[config.mk]
export PLATFORM = ihp-sg13g2
export DESIGN_NAME = i2s_tx_scheduler
export DESIGN_NICKNAME = d
export VERILOG_FILES = /design/src/rtl/i2s_tx_scheduler.sv
export SDC_FILE = /design/constraint.sdc
export NUM_CORES = 1
export LEC_CHECK = 0
export BUFFER_PORTS_ARGS = -buffer_cell sg13g2_buf_4
export CAP_MARGIN = 20
export CORE_UTILIZATION = 52
export DETAILED_ROUTE_END_ITERATION = 12
export GPL_TIMING_DRIVEN = 0
export PLACE_DENSITY = 0.81
export SYNTH_ARGS = -nofsm -noshare
export SYNTH_HDL_FRONTEND = slang
export SYNTH_SLANG_ARGS = --single-unit
[constraint.sdc]
create_clock -name clk3 -period 1.4 [get_ports clk3]
set_clock_uncertainty 0.1 [all_clocks]
set_input_delay 0.14 -clock clk3 [delete_from_list [all_inputs] [get_ports clk3]]
set_output_delay 0.14 -clock clk3 [all_outputs]
set_load 0.005 [all_outputs]
[src/rtl/i2s_tx_scheduler.sv]
// I2S transmit frame scheduler: 32-slot mono left-justified frames, round-robin
// sharing of the serial line between two 16-bit requesters, idle word otherwise.
module i2s_tx_scheduler #(
    parameter logic [15:0] IDLE_WORD = 16'h0000
) (
    input  logic        clk3,
    input  logic        reset,
    input  logic        en,
    input  logic        req0,
    input  logic [15:0] data0,
    input  logic        req1,
    input  logic [15:0] data1,
    output logic        ack0,
    output logic        ack1,
    output logic        lrclk,
    output logic        sdata,
    output logic [1:0]  owner,
    output logic        busy
);

    typedef enum logic {
        IDLE = 1'b0,
        RUN  = 1'b1
    } state_t;

    state_t      state;
    logic [4:0]  cnt;
    logic [15:0] word;
    logic        last_grant;   // 1 = requester 1 was granted most recently

    logic        grant0;
    logic        grant1;
    logic        decide;
    logic [15:0] pick_word;
    logic [4:0]  next_slot;

    always_comb begin
        grant0    = req0 & (~req1 | last_grant);
        grant1    = req1 & (~req0 | ~last_grant);
        pick_word = grant0 ? data0 : (grant1 ? data1 : IDLE_WORD);
        next_slot = cnt + 5'd1;
        decide    = en & ((state == IDLE) | (cnt == 5'd31));
    end

    always_ff @(posedge clk3 or negedge reset) begin
        if (!reset) begin
            state      <= IDLE;
            cnt        <= 5'd0;
            word       <= 16'h0000;
            last_grant <= 1'b1;
            ack0       <= 1'b0;
            ack1       <= 1'b0;
            lrclk      <= 1'b0;
            sdata      <= 1'b0;
            owner      <= 2'b00;
            busy       <= 1'b0;
        end else begin
            ack0 <= 1'b0;
            ack1 <= 1'b0;
            if (decide) begin
                // Slot 0 of the new frame is presented straight from the capture.
                state <= RUN;
                cnt   <= 5'd0;
                word  <= pick_word;
                sdata <= pick_word[15];
                lrclk <= 1'b0;
                ack0  <= grant0;
                ack1  <= grant1;
                owner <= {grant1, grant0};
                busy  <= 1'b1;
                if (grant0 | grant1) begin
                    last_grant <= grant1;
                end
            end else if (state == RUN && cnt != 5'd31) begin
                cnt   <= next_slot;
                sdata <= word[~next_slot[3:0]];
                lrclk <= next_slot[4];
            end else begin
                state <= IDLE;
                cnt   <= 5'd0;
                sdata <= 1'b0;
                lrclk <= 1'b0;
                owner <= 2'b00;
                busy  <= 1'b0;
            end
        end
    end

endmodule

==> run metrics, run 1 <==
routed wire length per instance=27.3 µm; hold path startpoint=req0; worst endpoint data arrival time=1.33 ns; number of instances in the synthesized netlist=126; number of global-route vias before repair=1298; post-route setup slack=around 0.07 ns; count of non-filler cells in the finished layout=191; most frequent cell after synthesis=a21oi_1; aggregate routed wire length=5.21 mm; Leak=94.0 nW; count of unresolved DRC violations after routing=0; worst max-slew margin expressed relative to the limit=between 90% and 100%; wire length the detailed router placed on Metal2=2.91 mm; final hold violations=0; hpwl dp=between 4 and 5 mm; net count after synthesis=163; # Max-Cap Violations=0; FF-to-FF Start=cnt[3]$_DFF_PN0_; initial core utilization=56.5%; width of the die=104 µm; post-cts hold buffer count=0; cell area after layout=3300 µm²; Metal4 Routed Length=about 80 µm; peak supply drop=8050 µV; Cell Area, Placed=around 3200 µm²; number of antenna violations at the first check in global routing=0; number of distinct library cells after synthesis=22; remaining antenna violation count=0; wire length of the first global-routing pass=8.42 mm; area grow syn2layout=32.5%; via density per instance=6.13; count of endpoints failing setup in the final report=0; Fmax=751 MHz; count of inserted antenna diode cells=0; Finished Core Util=74.9%; Synth Register Bits=28; global route overflow=0; hold_ws=between 0.02 and 0.03 ns; Endpoint, Worst Hold=last_grant$_DFFE_PN1P_; number of cells traversed by the worst hold path=3; routability congestion estimate from global placement=0.546; setup repair after global routing missed its margin=no; first-pass iteration count of the detailed router=4; maximum number of pins on one net before global-route repair=9; path depth of the worst reg2reg path=8; TritonCTS clock tree=done; count of clock tree sinks=28; Worst-path clk slew=~0.070 ns; portion of the clock cycle consumed by the worst path in the final layout=95.1%; cell taking the most area after synthesis=dfrbpq_1; reg2reg setup slack=0.07 ns; r2r endpoint=owner[1]$_DFFE_PN0P_; mean instance size in the synthesized netlist=between 15 and 20 µm²; y dimension of the die=104 µm; Clk Latency, worst-skew pair=0.20 ns; total routing resource utilization after global routing=under 10%; register area share after synthesis=55.0%; fraction of layout instances using a drive strength above 1=33.5%; Critical Path Source Type=register; count of nets after finishing=230; classification of the worst setup path=register to register; site row count=17; top cell type's share of synthesized area=55.0%; Min Clock Period, post-route=1.33 ns; footprint of the multi-input gates=approximately 950 µm²; I/O Buffers=43; Pwr Density=800 nW/µm²; mapped cell area=2490 µm²; Commonest cells post-synth=32 x a21oi_1, 28 x dfrbpq_1, 17 x a22oi_1, 6 x and2_1, 6 x inv_1; run status=finished, final reports clean; via count=1171; top_reg_cell synth=dfrbpq_1; Sequential Area=between 1000 and 1500 µm²; CTS Root Buffer Type=buf_2; length of routed Metal3 wiring=between 2 and 2.5 mm; Tap Count=0; slew at the pin closest to its max-slew limit=roughly 0.25 ns; most area-consuming cells after synthesis=dfrbpq_1 55%, a21oi_1 12%, mux4_1 7.6%, a22oi_1 7.4%, buf_8 2.8%; number of DRC violations after detailed-routing iteration 0=79; class of the tightest hold or removal check=input pin to register; Max Transition Viols Final=0; count of boundary I/O pins=44; number of buffers created by CTS=5; critical path endpoint category=register; deepest clock path buffer count=2; largest fanout on the critical path=8; filler cell count=205; depth of the CTS H-tree=2; pins over their fanout limit=0; core footprint=roughly 4400 µm²; number of warnings printed during yosys synthesis=1; post-placement cell count=roughly 180; die area=10900 µm²; worst slack at placement=-0.00859 ns; required time at the worst-slack endpoint=1.40 ns
-- stage by stage --
| stage | setup TNS (ns) | power [mW] |
|---|---|---|
| after floorplan | 0 | 2.16 |
| after global placement | 0 | 2.38 |
| after detailed placement | -0.0238 | 2.44 |
| after CTS | 0 | 2.64 |
| after global routing | 0 | 2.78 |
| final | 0 | 2.64 |
-- report_power, final --
group	internal (mW)	switching, mW	total (mW)
sequential	1.50	0.124	1.62
combinational	0.495	0.308	0.803
clock	0.0719	0.145	0.217
-- cell type report --
type                       instances  area share (%)
multi-input combinational         81            28.7
sequential                        28            41.6
buffer                            11            4.29
inverter                           6           0.989
clock buffer                       5            1.37
timing repair buffer              60            23.1
-- critical path, stage by stage, from the launching register on --
cell,delay (ns)
dfrbpq_1,0.21
buf_8,0.09
nand4_1,0.13
o21ai_1,0.11
buf_2,0.13
and2_2,0.14
buf_8,0.08
buf_2,0.12
a21o_1,0.12
-- cells by family (layout without fill, tap and decap cells) --
kind of cell	after synthesis	count (layout)	synth area share [%]
buf+inv	17	82	6.99
mux	5	5	7.64
xor+xnor	4	4	2.33
compound gates	55	55	22.0
flops	28	28	55.0
simple gates	17	17	6.04
-- registers in the layout (all words and copies together) (netlist names) --
register and count:
ack1 1, cnt 5, word 16, ack0 1
owner 2, state 1, last_grant 1, sdata 1
-- cells in the final DEF (no fill, tap or decap) --
master,netlist,layout
and2_1,6,6
buf_4,1,45
buf_1,4,16
and2_2,1,1
nand2_1,2,2
mux4_1,5,5
dfrbpq_1,28,27
nand2b_1,2,2
a21o_1,2,2
nor2_1,2,2
dfrbpq_2,0,1
o21ai_1,2,2
xor2_1,1,1
inv_1,6,6
buf_8,3,3
buf_2,3,12
nor2b_1,1,1
xnor2_1,3,3
nand4_1,1,1
a21oi_2,2,2
nand3_1,2,2
a22oi_1,17,17
a21oi_1,32,32
-- worst max path at each step --
stage                     slack [ns]              from                    to  cells after the start
after floorplan                 0.27  cnt[3]$_DFF_PN0_  word[15]$_DFFE_PN0P_                      7
after global placement          0.17  cnt[3]$_DFF_PN0_  word[15]$_DFFE_PN0P_                      7
after detailed placement      -0.009  cnt[1]$_DFF_PN0_  owner[1]$_DFFE_PN0P_                      8
after CTS                       0.02  cnt[3]$_DFF_PN0_   word[4]$_DFFE_PN0P_                      8
after global routing            0.02  cnt[1]$_DFF_PN0_  owner[1]$_DFFE_PN0P_                      8
final                           0.07  cnt[3]$_DFF_PN0_  owner[1]$_DFFE_PN0P_                      8
-- metal layers --
| metal | track usage [%] | up-vias | share of wire, % |
|---|---|---|---|
| Metal1 | - | 621 | - |
| Metal2 | 18.6 | 526 | 56 |
| Metal3 | 11.1 | 20 | 42 |
| Metal4 | 0 | 4 | 1.5 |
| Metal5 | 0 | - | 0.69 |
-- repair_timing --
action / 4_1_cts / 5_1_grt
pin swaps: 0 / 0
setup endpoints to repair: 12 / 19
resized for setup: 2 / 5
setup buffers: 0 / 2
cloned: 0 / 0
Power figures use the tool's default switching activity.
==> run 2: changes to the inputs <==
--- a/config.mk
+++ b/config.mk
@@ -7,10 +7,13 @@
 export LEC_CHECK = 0
 export BUFFER_PORTS_ARGS = -buffer_cell sg13g2_buf_4
 export CAP_MARGIN = 20
-export CORE_UTILIZATION = 52
+export CELL_PAD_IN_SITES_DETAIL_PLACEMENT = 1
+export CELL_PAD_IN_SITES_GLOBAL_PLACEMENT = 2
+export CORE_UTILIZATION = 35
 export DETAILED_ROUTE_END_ITERATION = 12
 export GPL_TIMING_DRIVEN = 0
-export PLACE_DENSITY = 0.81
+export PLACE_DENSITY_LB_ADDON = 0.1
+export SLEW_MARGIN = 20
 export SYNTH_ARGS = -nofsm -noshare
 export SYNTH_HDL_FRONTEND = slang
 export SYNTH_SLANG_ARGS = --single-unit
==> constraint.sdc (replaced) <==
create_clock -name clk3 -period 1.3 [get_ports clk3]
set_clock_uncertainty 0.1 [all_clocks]
set_input_delay 0.13 -clock clk3 [delete_from_list [all_inputs] [get_ports clk3]]
set_output_delay 0.13 -clock clk3 [all_outputs]
set_load 0.005 [all_outputs]
==> run 2 against run 1 <==
- register-to-register slack worse by 0.02 ns
- utilization down 23 points
- via count up 1.3%
- sequential share of layout area down 2.0 points
- die area up 31%
- final cell count up 3.1%
- combinational power up 18%
- critical path depth unchanged
- power up 15%
==> run metrics, run 2 (synthesis results as in run 1) <==
number of antenna violations at the first check in global routing=0 (unchanged); peak supply drop=3730 µV (-54%); Cell Area, Placed=3230 µm² (unchanged); count of clock tree sinks=28 (unchanged); final hold violations=0 (unchanged); number of DRC violations after detailed-routing iteration 0=57 (-28%); CTS Root Buffer Type=buf_4; number of global-route vias before repair=1333 (+2.7%); post-route setup slack=0.0471 ns (-0.0220 ns); pins over their fanout limit=0 (unchanged); TritonCTS clock tree=done; largest registers=word: 16 flops, cnt: 5 flops, owner: 2 flops; post-cts hold buffer count=0 (unchanged); first-pass iteration count of the detailed router=4 (unchanged); routed wire length per instance=31.0 µm (+14%); Finished Core Util=52.2% (-23 points); Tap Count=0 (unchanged); site row count=21 (+4); reg2reg setup slack=0.05 ns (-0.02 ns); largest fanout on the critical path=8 (unchanged); required time at the worst-slack endpoint=1.28 ns (-0.12 ns); worst slack at placement=-0.162 ns (-0.154 ns); classification of the worst setup path=register to register; worst max-slew margin expressed relative to the limit=89.9% (-0.095 points); count of boundary I/O pins=44 (unchanged); maximum number of pins on one net before global-route repair=9 (unchanged); fraction of layout instances using a drive strength above 1=37.6% (+4.1 points); remaining antenna violation count=0 (unchanged); Max Transition Viols Final=0 (unchanged); deepest clock path buffer count=2 (unchanged); Critical Path Source Type=register; largest register by flop count=word; count of nets after finishing=236 (+2.6%); Min Clock Period, post-route=1.25 ns (-0.0780 ns); y dimension of the die=119 µm (+15%); Fmax=798 MHz (+6.2%); area grow syn2layout=39.7%; class of the tightest hold or removal check=input pin to register; hold_ws=0.0334 ns (+0.00689 ns); total negative slack for setup checks=0 ns (unchanged); depth of the CTS H-tree=2 (unchanged); portion of the clock cycle consumed by the worst path in the final layout=96.4% (+1.3 points); routability congestion estimate from global placement=0.525 (-3.8%); flip-flop count of the largest register, all copies and words added=16 (unchanged); cell area after layout=3480 µm² (+5.4%); Pwr Density=872 nW/µm² (+9.0%); run status=finished, final reports clean; global route overflow=0 (unchanged); count of inserted antenna diode cells=0 (unchanged); slew at the pin closest to its max-slew limit=0.253 ns (+0.00238 ns); count of unresolved DRC violations after routing=0 (unchanged); count of non-filler cells in the finished layout=197 (+3.1%); post-placement cell count=184 (unchanged); width of the die=119 µm (+15%); I/O Buffers=43 (unchanged); Total Power Consumption=3.04 mW (+15%); uppermost signal routing layer after detailed routing=Metal4; via density per instance=6.02 (-1.8%); leading cell types in the layout, fill and taps excluded=50 x buf_4, 29 x a21oi_1, 24 x dfrbpq_1; Metal4 Routed Length=96 µm (+20%); number of buffers created by CTS=5 (unchanged); die area=14300 µm² (+31%); wire length of the first global-routing pass=9.06 mm (+7.6%); hpwl dp=4.75 mm (+9.9%); total routing resource utilization after global routing=5.95% (-1.2 points); Clk Latency, worst-skew pair=0.20 ns (about the same); Leak=209 nW (+120%); most common cell after layout, fill and taps aside=buf_4; setup repair after global routing missed its margin=yes; worst endpoint data arrival time=1.24 ns (-0.09 ns); aggregate routed wire length=6.11 mm (+17%); Worst-path clk slew=0.05 ns (-0.02 ns); critical path endpoint category=register; wire length the detailed router placed on Metal2=3.40 mm (+17%); count of endpoints failing setup in the final report=0 (unchanged); via count=1186 (+1.3%); initial core utilization=37.4% (-19 points); length of routed Metal3 wiring=2.62 mm (+20%); # Max-Cap Violations=0 (unchanged); core footprint=6670 µm² (+51%)
run 2: final timing paths:
kind                                              to                  from  cells past startpoint
worst max-delay path            owner[1]$_DFFE_PN0P_      cnt[3]$_DFF_PN0_                      8
worst min-delay path             word[7]$_DFFE_PN0P_              data1[7]                      3
worst max register to register  owner[1]$_DFFE_PN0P_      cnt[3]$_DFF_PN0_                      8
worst min register to register  word[14]$_DFFE_PN0P_  word[14]$_DFFE_PN0P_                      2
max in group asynchronous           cnt[2]$_DFF_PN0_                 reset                      3
min in group asynchronous        word[7]$_DFFE_PN0P_                 reset                      3
run 2: layout make-up:
type,count,area [µm²]
plain buffers,11,142
repair buffers,66,893
fillers,437,3190
inverters,6,32.7
flip-flops and latches,28,1380
multi-input cells,81,963
clock buffers,5,72.6
run 2: power breakdown:
group / internal, mW / switching, mW / total, mW
clock: 0.142 / 0.180 / 0.322
sequential: 1.63 / 0.140 / 1.77
combinational: 0.583 / 0.363 / 0.946
run 2: what timing repair did:
item	CTS	global route
gates resized for setup	11	15
setup endpoints to repair	19	20
setup buffers	4	4
pin swaps	3	3
run 2: layer usage:
metal | GRT usage [%] | vias up
Metal5 | 0 | -
Metal4 | 0.300 | 0
Metal3 | 9.37 | 13
Metal2 | 14.8 | 537
Metal1 | - | 636
run 2: worst max-delay path, cell delays in order (launching register included):
cell and delay (ns):
dfrbpq_2 0.20, buf_8 0.07, nand4_1 0.14, o21ai_1 0.13
buf_2 0.12, and2_2 0.13, buf_8 0.08, buf_16 0.07
a21o_1 0.10
==> run 3: changes to the inputs <==
--- a/config.mk
+++ b/config.mk
@@ -9,10 +9,10 @@
 export CAP_MARGIN = 20
 export CELL_PAD_IN_SITES_DETAIL_PLACEMENT = 1
 export CELL_PAD_IN_SITES_GLOBAL_PLACEMENT = 2
-export CORE_UTILIZATION = 35
+export CORE_UTILIZATION = 37
 export DETAILED_ROUTE_END_ITERATION = 12
 export GPL_TIMING_DRIVEN = 0
-export PLACE_DENSITY_LB_ADDON = 0.1
+export PLACE_DENSITY = 0.82
 export SLEW_MARGIN = 20
 export SYNTH_ARGS = -nofsm -noshare
 export SYNTH_HDL_FRONTEND = slang
==> constraint.sdc (replaced) <==
create_clock -name clk3 -period 1.6 [get_ports clk3]
set_clock_uncertainty 0.1 [all_clocks]
set_input_delay 0.16 -clock clk3 [delete_from_list [all_inputs] [get_ports clk3]]
set_output_delay 0.16 -clock clk3 [all_outputs]
set_load 0.005 [all_outputs]
==> run 3 against run 2 <==
- count of clock-buffer cells in the layout unchanged
- register-to-register slack improved by 0.11 ns
- hold slack improved by 0.012 ns
- clock power decreased by 19%
- final cell count decreased by 3.6%
- maximum frequency decreased by 13%
- non-clock buffer count decreased by 7
- utilization decreased by 1.2 points
- global-route usage increased by 0.12 points
- sequential power decreased by 20%
==> run metrics, run 3 (synthesis results as in run 1) <==
run status=finished, final reports clean; pins over their fanout limit=0 (unchanged); count of unresolved DRC violations after routing=0 (unchanged); number of global-route vias before repair=1356 (+1.7%); fraction of layout instances using a drive strength above 1=30.5% (-7.0 points); y dimension of the die=117 µm (-1.9%); number of DRC violations after detailed-routing iteration 0=66 (+16%); critical path endpoint category=register; global route overflow=0 (unchanged); ordered cell list for the critical path=buf_8 -> nand4_1 -> o21ai_1 -> buf_2 -> and2_2 -> buf_8 -> buf_1 -> a21o_1; routability congestion estimate from global placement=0.504 (-4.0%); wire length of the first global-routing pass=9.22 mm (+1.8%); count of inserted antenna diode cells=0 (unchanged); deepest clock path buffer count=2 (unchanged); worst endpoint data arrival time=1.43 ns (+0.19 ns); Cell Area, Placed=3230 µm² (unchanged); Sequential Area=1370 µm² (-0.53%); Fmax=692 MHz (-13%); via density per instance=6.10 (+1.3%); Leak=208 nW (-0.68%); count of boundary I/O pins=44 (unchanged); length of routed Metal3 wiring=2.37 mm (-9.4%); depth of the CTS H-tree=2 (unchanged); portion of the clock cycle consumed by the worst path in the final layout=90.4% (-6.0 points); Tap Count=0 (unchanged); width of the die=117 µm (-1.9%); total negative slack for setup checks=0 ns (unchanged); worst max-slew margin expressed relative to the limit=90.5% (+0.59 points); hpwl dp=4.67 mm (-1.8%); aggregate routed wire length=5.66 mm (-7.4%); Critical Path Source Type=register; largest fanout on the critical path=8 (unchanged); TritonCTS clock tree=done; Clk Latency, worst-skew pair=0.20 ns (about the same); CTS Root Buffer Type=buf_4; Top cell by count, worst path=buf_8; Min Clock Period, post-route=1.45 ns (+0.193 ns); count of nets after finishing=229 (-3.0%); largest register by flop count=word; total routing resource utilization after global routing=6.07% (+0.12 points); Worst-path clk slew=0.05 ns (about the same); site row count=21 (unchanged); flip-flop count of the largest register, all copies and words added=16 (unchanged); routed wire length per instance=29.8 µm (-4.0%); Pwr Density=721 nW/µm² (-17%); count of clock tree sinks=28 (unchanged); Metal4 Routed Length=30 µm (-69%); remaining antenna violation count=0 (unchanged); setup repair after global routing missed its margin=no; classification of the worst setup path=register to register; peak per-stage delay on the critical path=0.20 ns (about the same); Gates resized, CTS repair=0 (-11); Max Transition Viols Final=0 (unchanged); core footprint=6480 µm² (-2.9%); footprint of the multi-input gates=947 µm² (-1.7%); number of antenna violations at the first check in global routing=0 (unchanged); first-pass iteration count of the detailed router=4 (unchanged); die area=13700 µm² (-3.8%); class of the tightest hold or removal check=input pin to register; I/O Buffers=43 (unchanged); filler cell count=426 (-2.5%); most common cell after layout, fill and taps aside=buf_4; final hold violations=0 (unchanged); wire length the detailed router placed on Metal2=3.26 mm (-4.1%); via count=1159 (-2.3%); number of buffers created by CTS=5 (unchanged); uppermost signal routing layer after detailed routing=Metal4; maximum number of pins on one net before global-route repair=9 (unchanged); count of endpoints failing setup in the final report=0 (unchanged); number of buffers inserted to repair setup after CTS=0 (-4); peak supply drop=4700 µV (+26%); cell area after layout=3310 µm² (-5.1%); Slowest-stage cell, CP=dfrbpq_1; leading cell types in the layout, fill and taps excluded=49 x buf_4, 32 x a21oi_1, 28 x dfrbpq_1; buffers plus inverters on the worst setup path=4 (unchanged); # Max-Cap Violations=0 (unchanged); largest registers=word: 16 flops, cnt: 5 flops, owner: 2 flops; initial core utilization=38.5% (+1.1 points); slew at the pin closest to its max-slew limit=0.238 ns (-0.0147 ns); area grow syn2layout=32.6%; required time at the worst-slack endpoint=1.58 ns (+0.30 ns); post-cts hold buffer count=0 (unchanged); cell family with the largest share of critical-path delay=buffers and inverters
-- run 3: cell types whose count changed in the layout (fill, tap and decap cells not counted), sizes merged --
cell	change
buf	-7
-- run 3: worst paths after layout --
check / from / end / depth (start not counted) / slack [ns]
max in group asynchronous: reset / word[9]$_DFFE_PN0P_ / 3 / 0.92
worst max-delay path: cnt[3]$_DFF_PN0_ / owner[1]$_DFFE_PN0P_ / 8 / 0.15
worst min-delay path: req0 / last_grant$_DFFE_PN1P_ / 3 / 0.05
min in group asynchronous: reset / last_grant$_DFFE_PN1P_ / 3 / 0.38
worst min register to register: word[2]$_DFFE_PN0P_ / word[2]$_DFFE_PN0P_ / 2 / 0.19
worst max register to register: cnt[3]$_DFF_PN0_ / owner[1]$_DFFE_PN0P_ / 8 / 0.15
-- run 3: per-stage QoR --
stage	utilization (%)	power, mW	std cells	hold slack [ns]	worst slack [ns]
after floorplan	-	1.89	126	0.157	0.474
after global placement	48.1	2.09	169	0.175	0.366
after detailed placement	49.8	2.14	184	0.179	0.119
after CTS	50.9	2.40	189	0.0448	0.0962
after global routing	51.0	2.52	190	0.0464	0.00218
final	51.0	2.38	190	0.0459	0.154
-- run 3: final cells by class --
type	count	share of cell area, %
Timing Repair Buffer	59	22.4
Inverter	6	0.988
Sequential cell	28	41.5
Multi-Input combinational cell	81	28.6
Buffer	11	4.28
Clock buffer	5	2.20
-- run 3: power by group --
part | internal (mW) | switching (mW)
registers | 1.31 | 0.106
clock network | 0.116 | 0.146
logic | 0.428 | 0.276
total | 1.86 | 0.528
-- run 3: metal layers --
metal | GRT usage, % | up-vias
Metal5 | 0 | -
Metal4 | 0 | 0
Metal3 | 8.96 | 6
Metal2 | 16.3 | 536
Metal1 | - | 617
-- run 3: worst min-delay path, stage by stage --
cell,delay (ns)
buf_4,0.06
nand3_1,0.04
a22oi_1,0.05
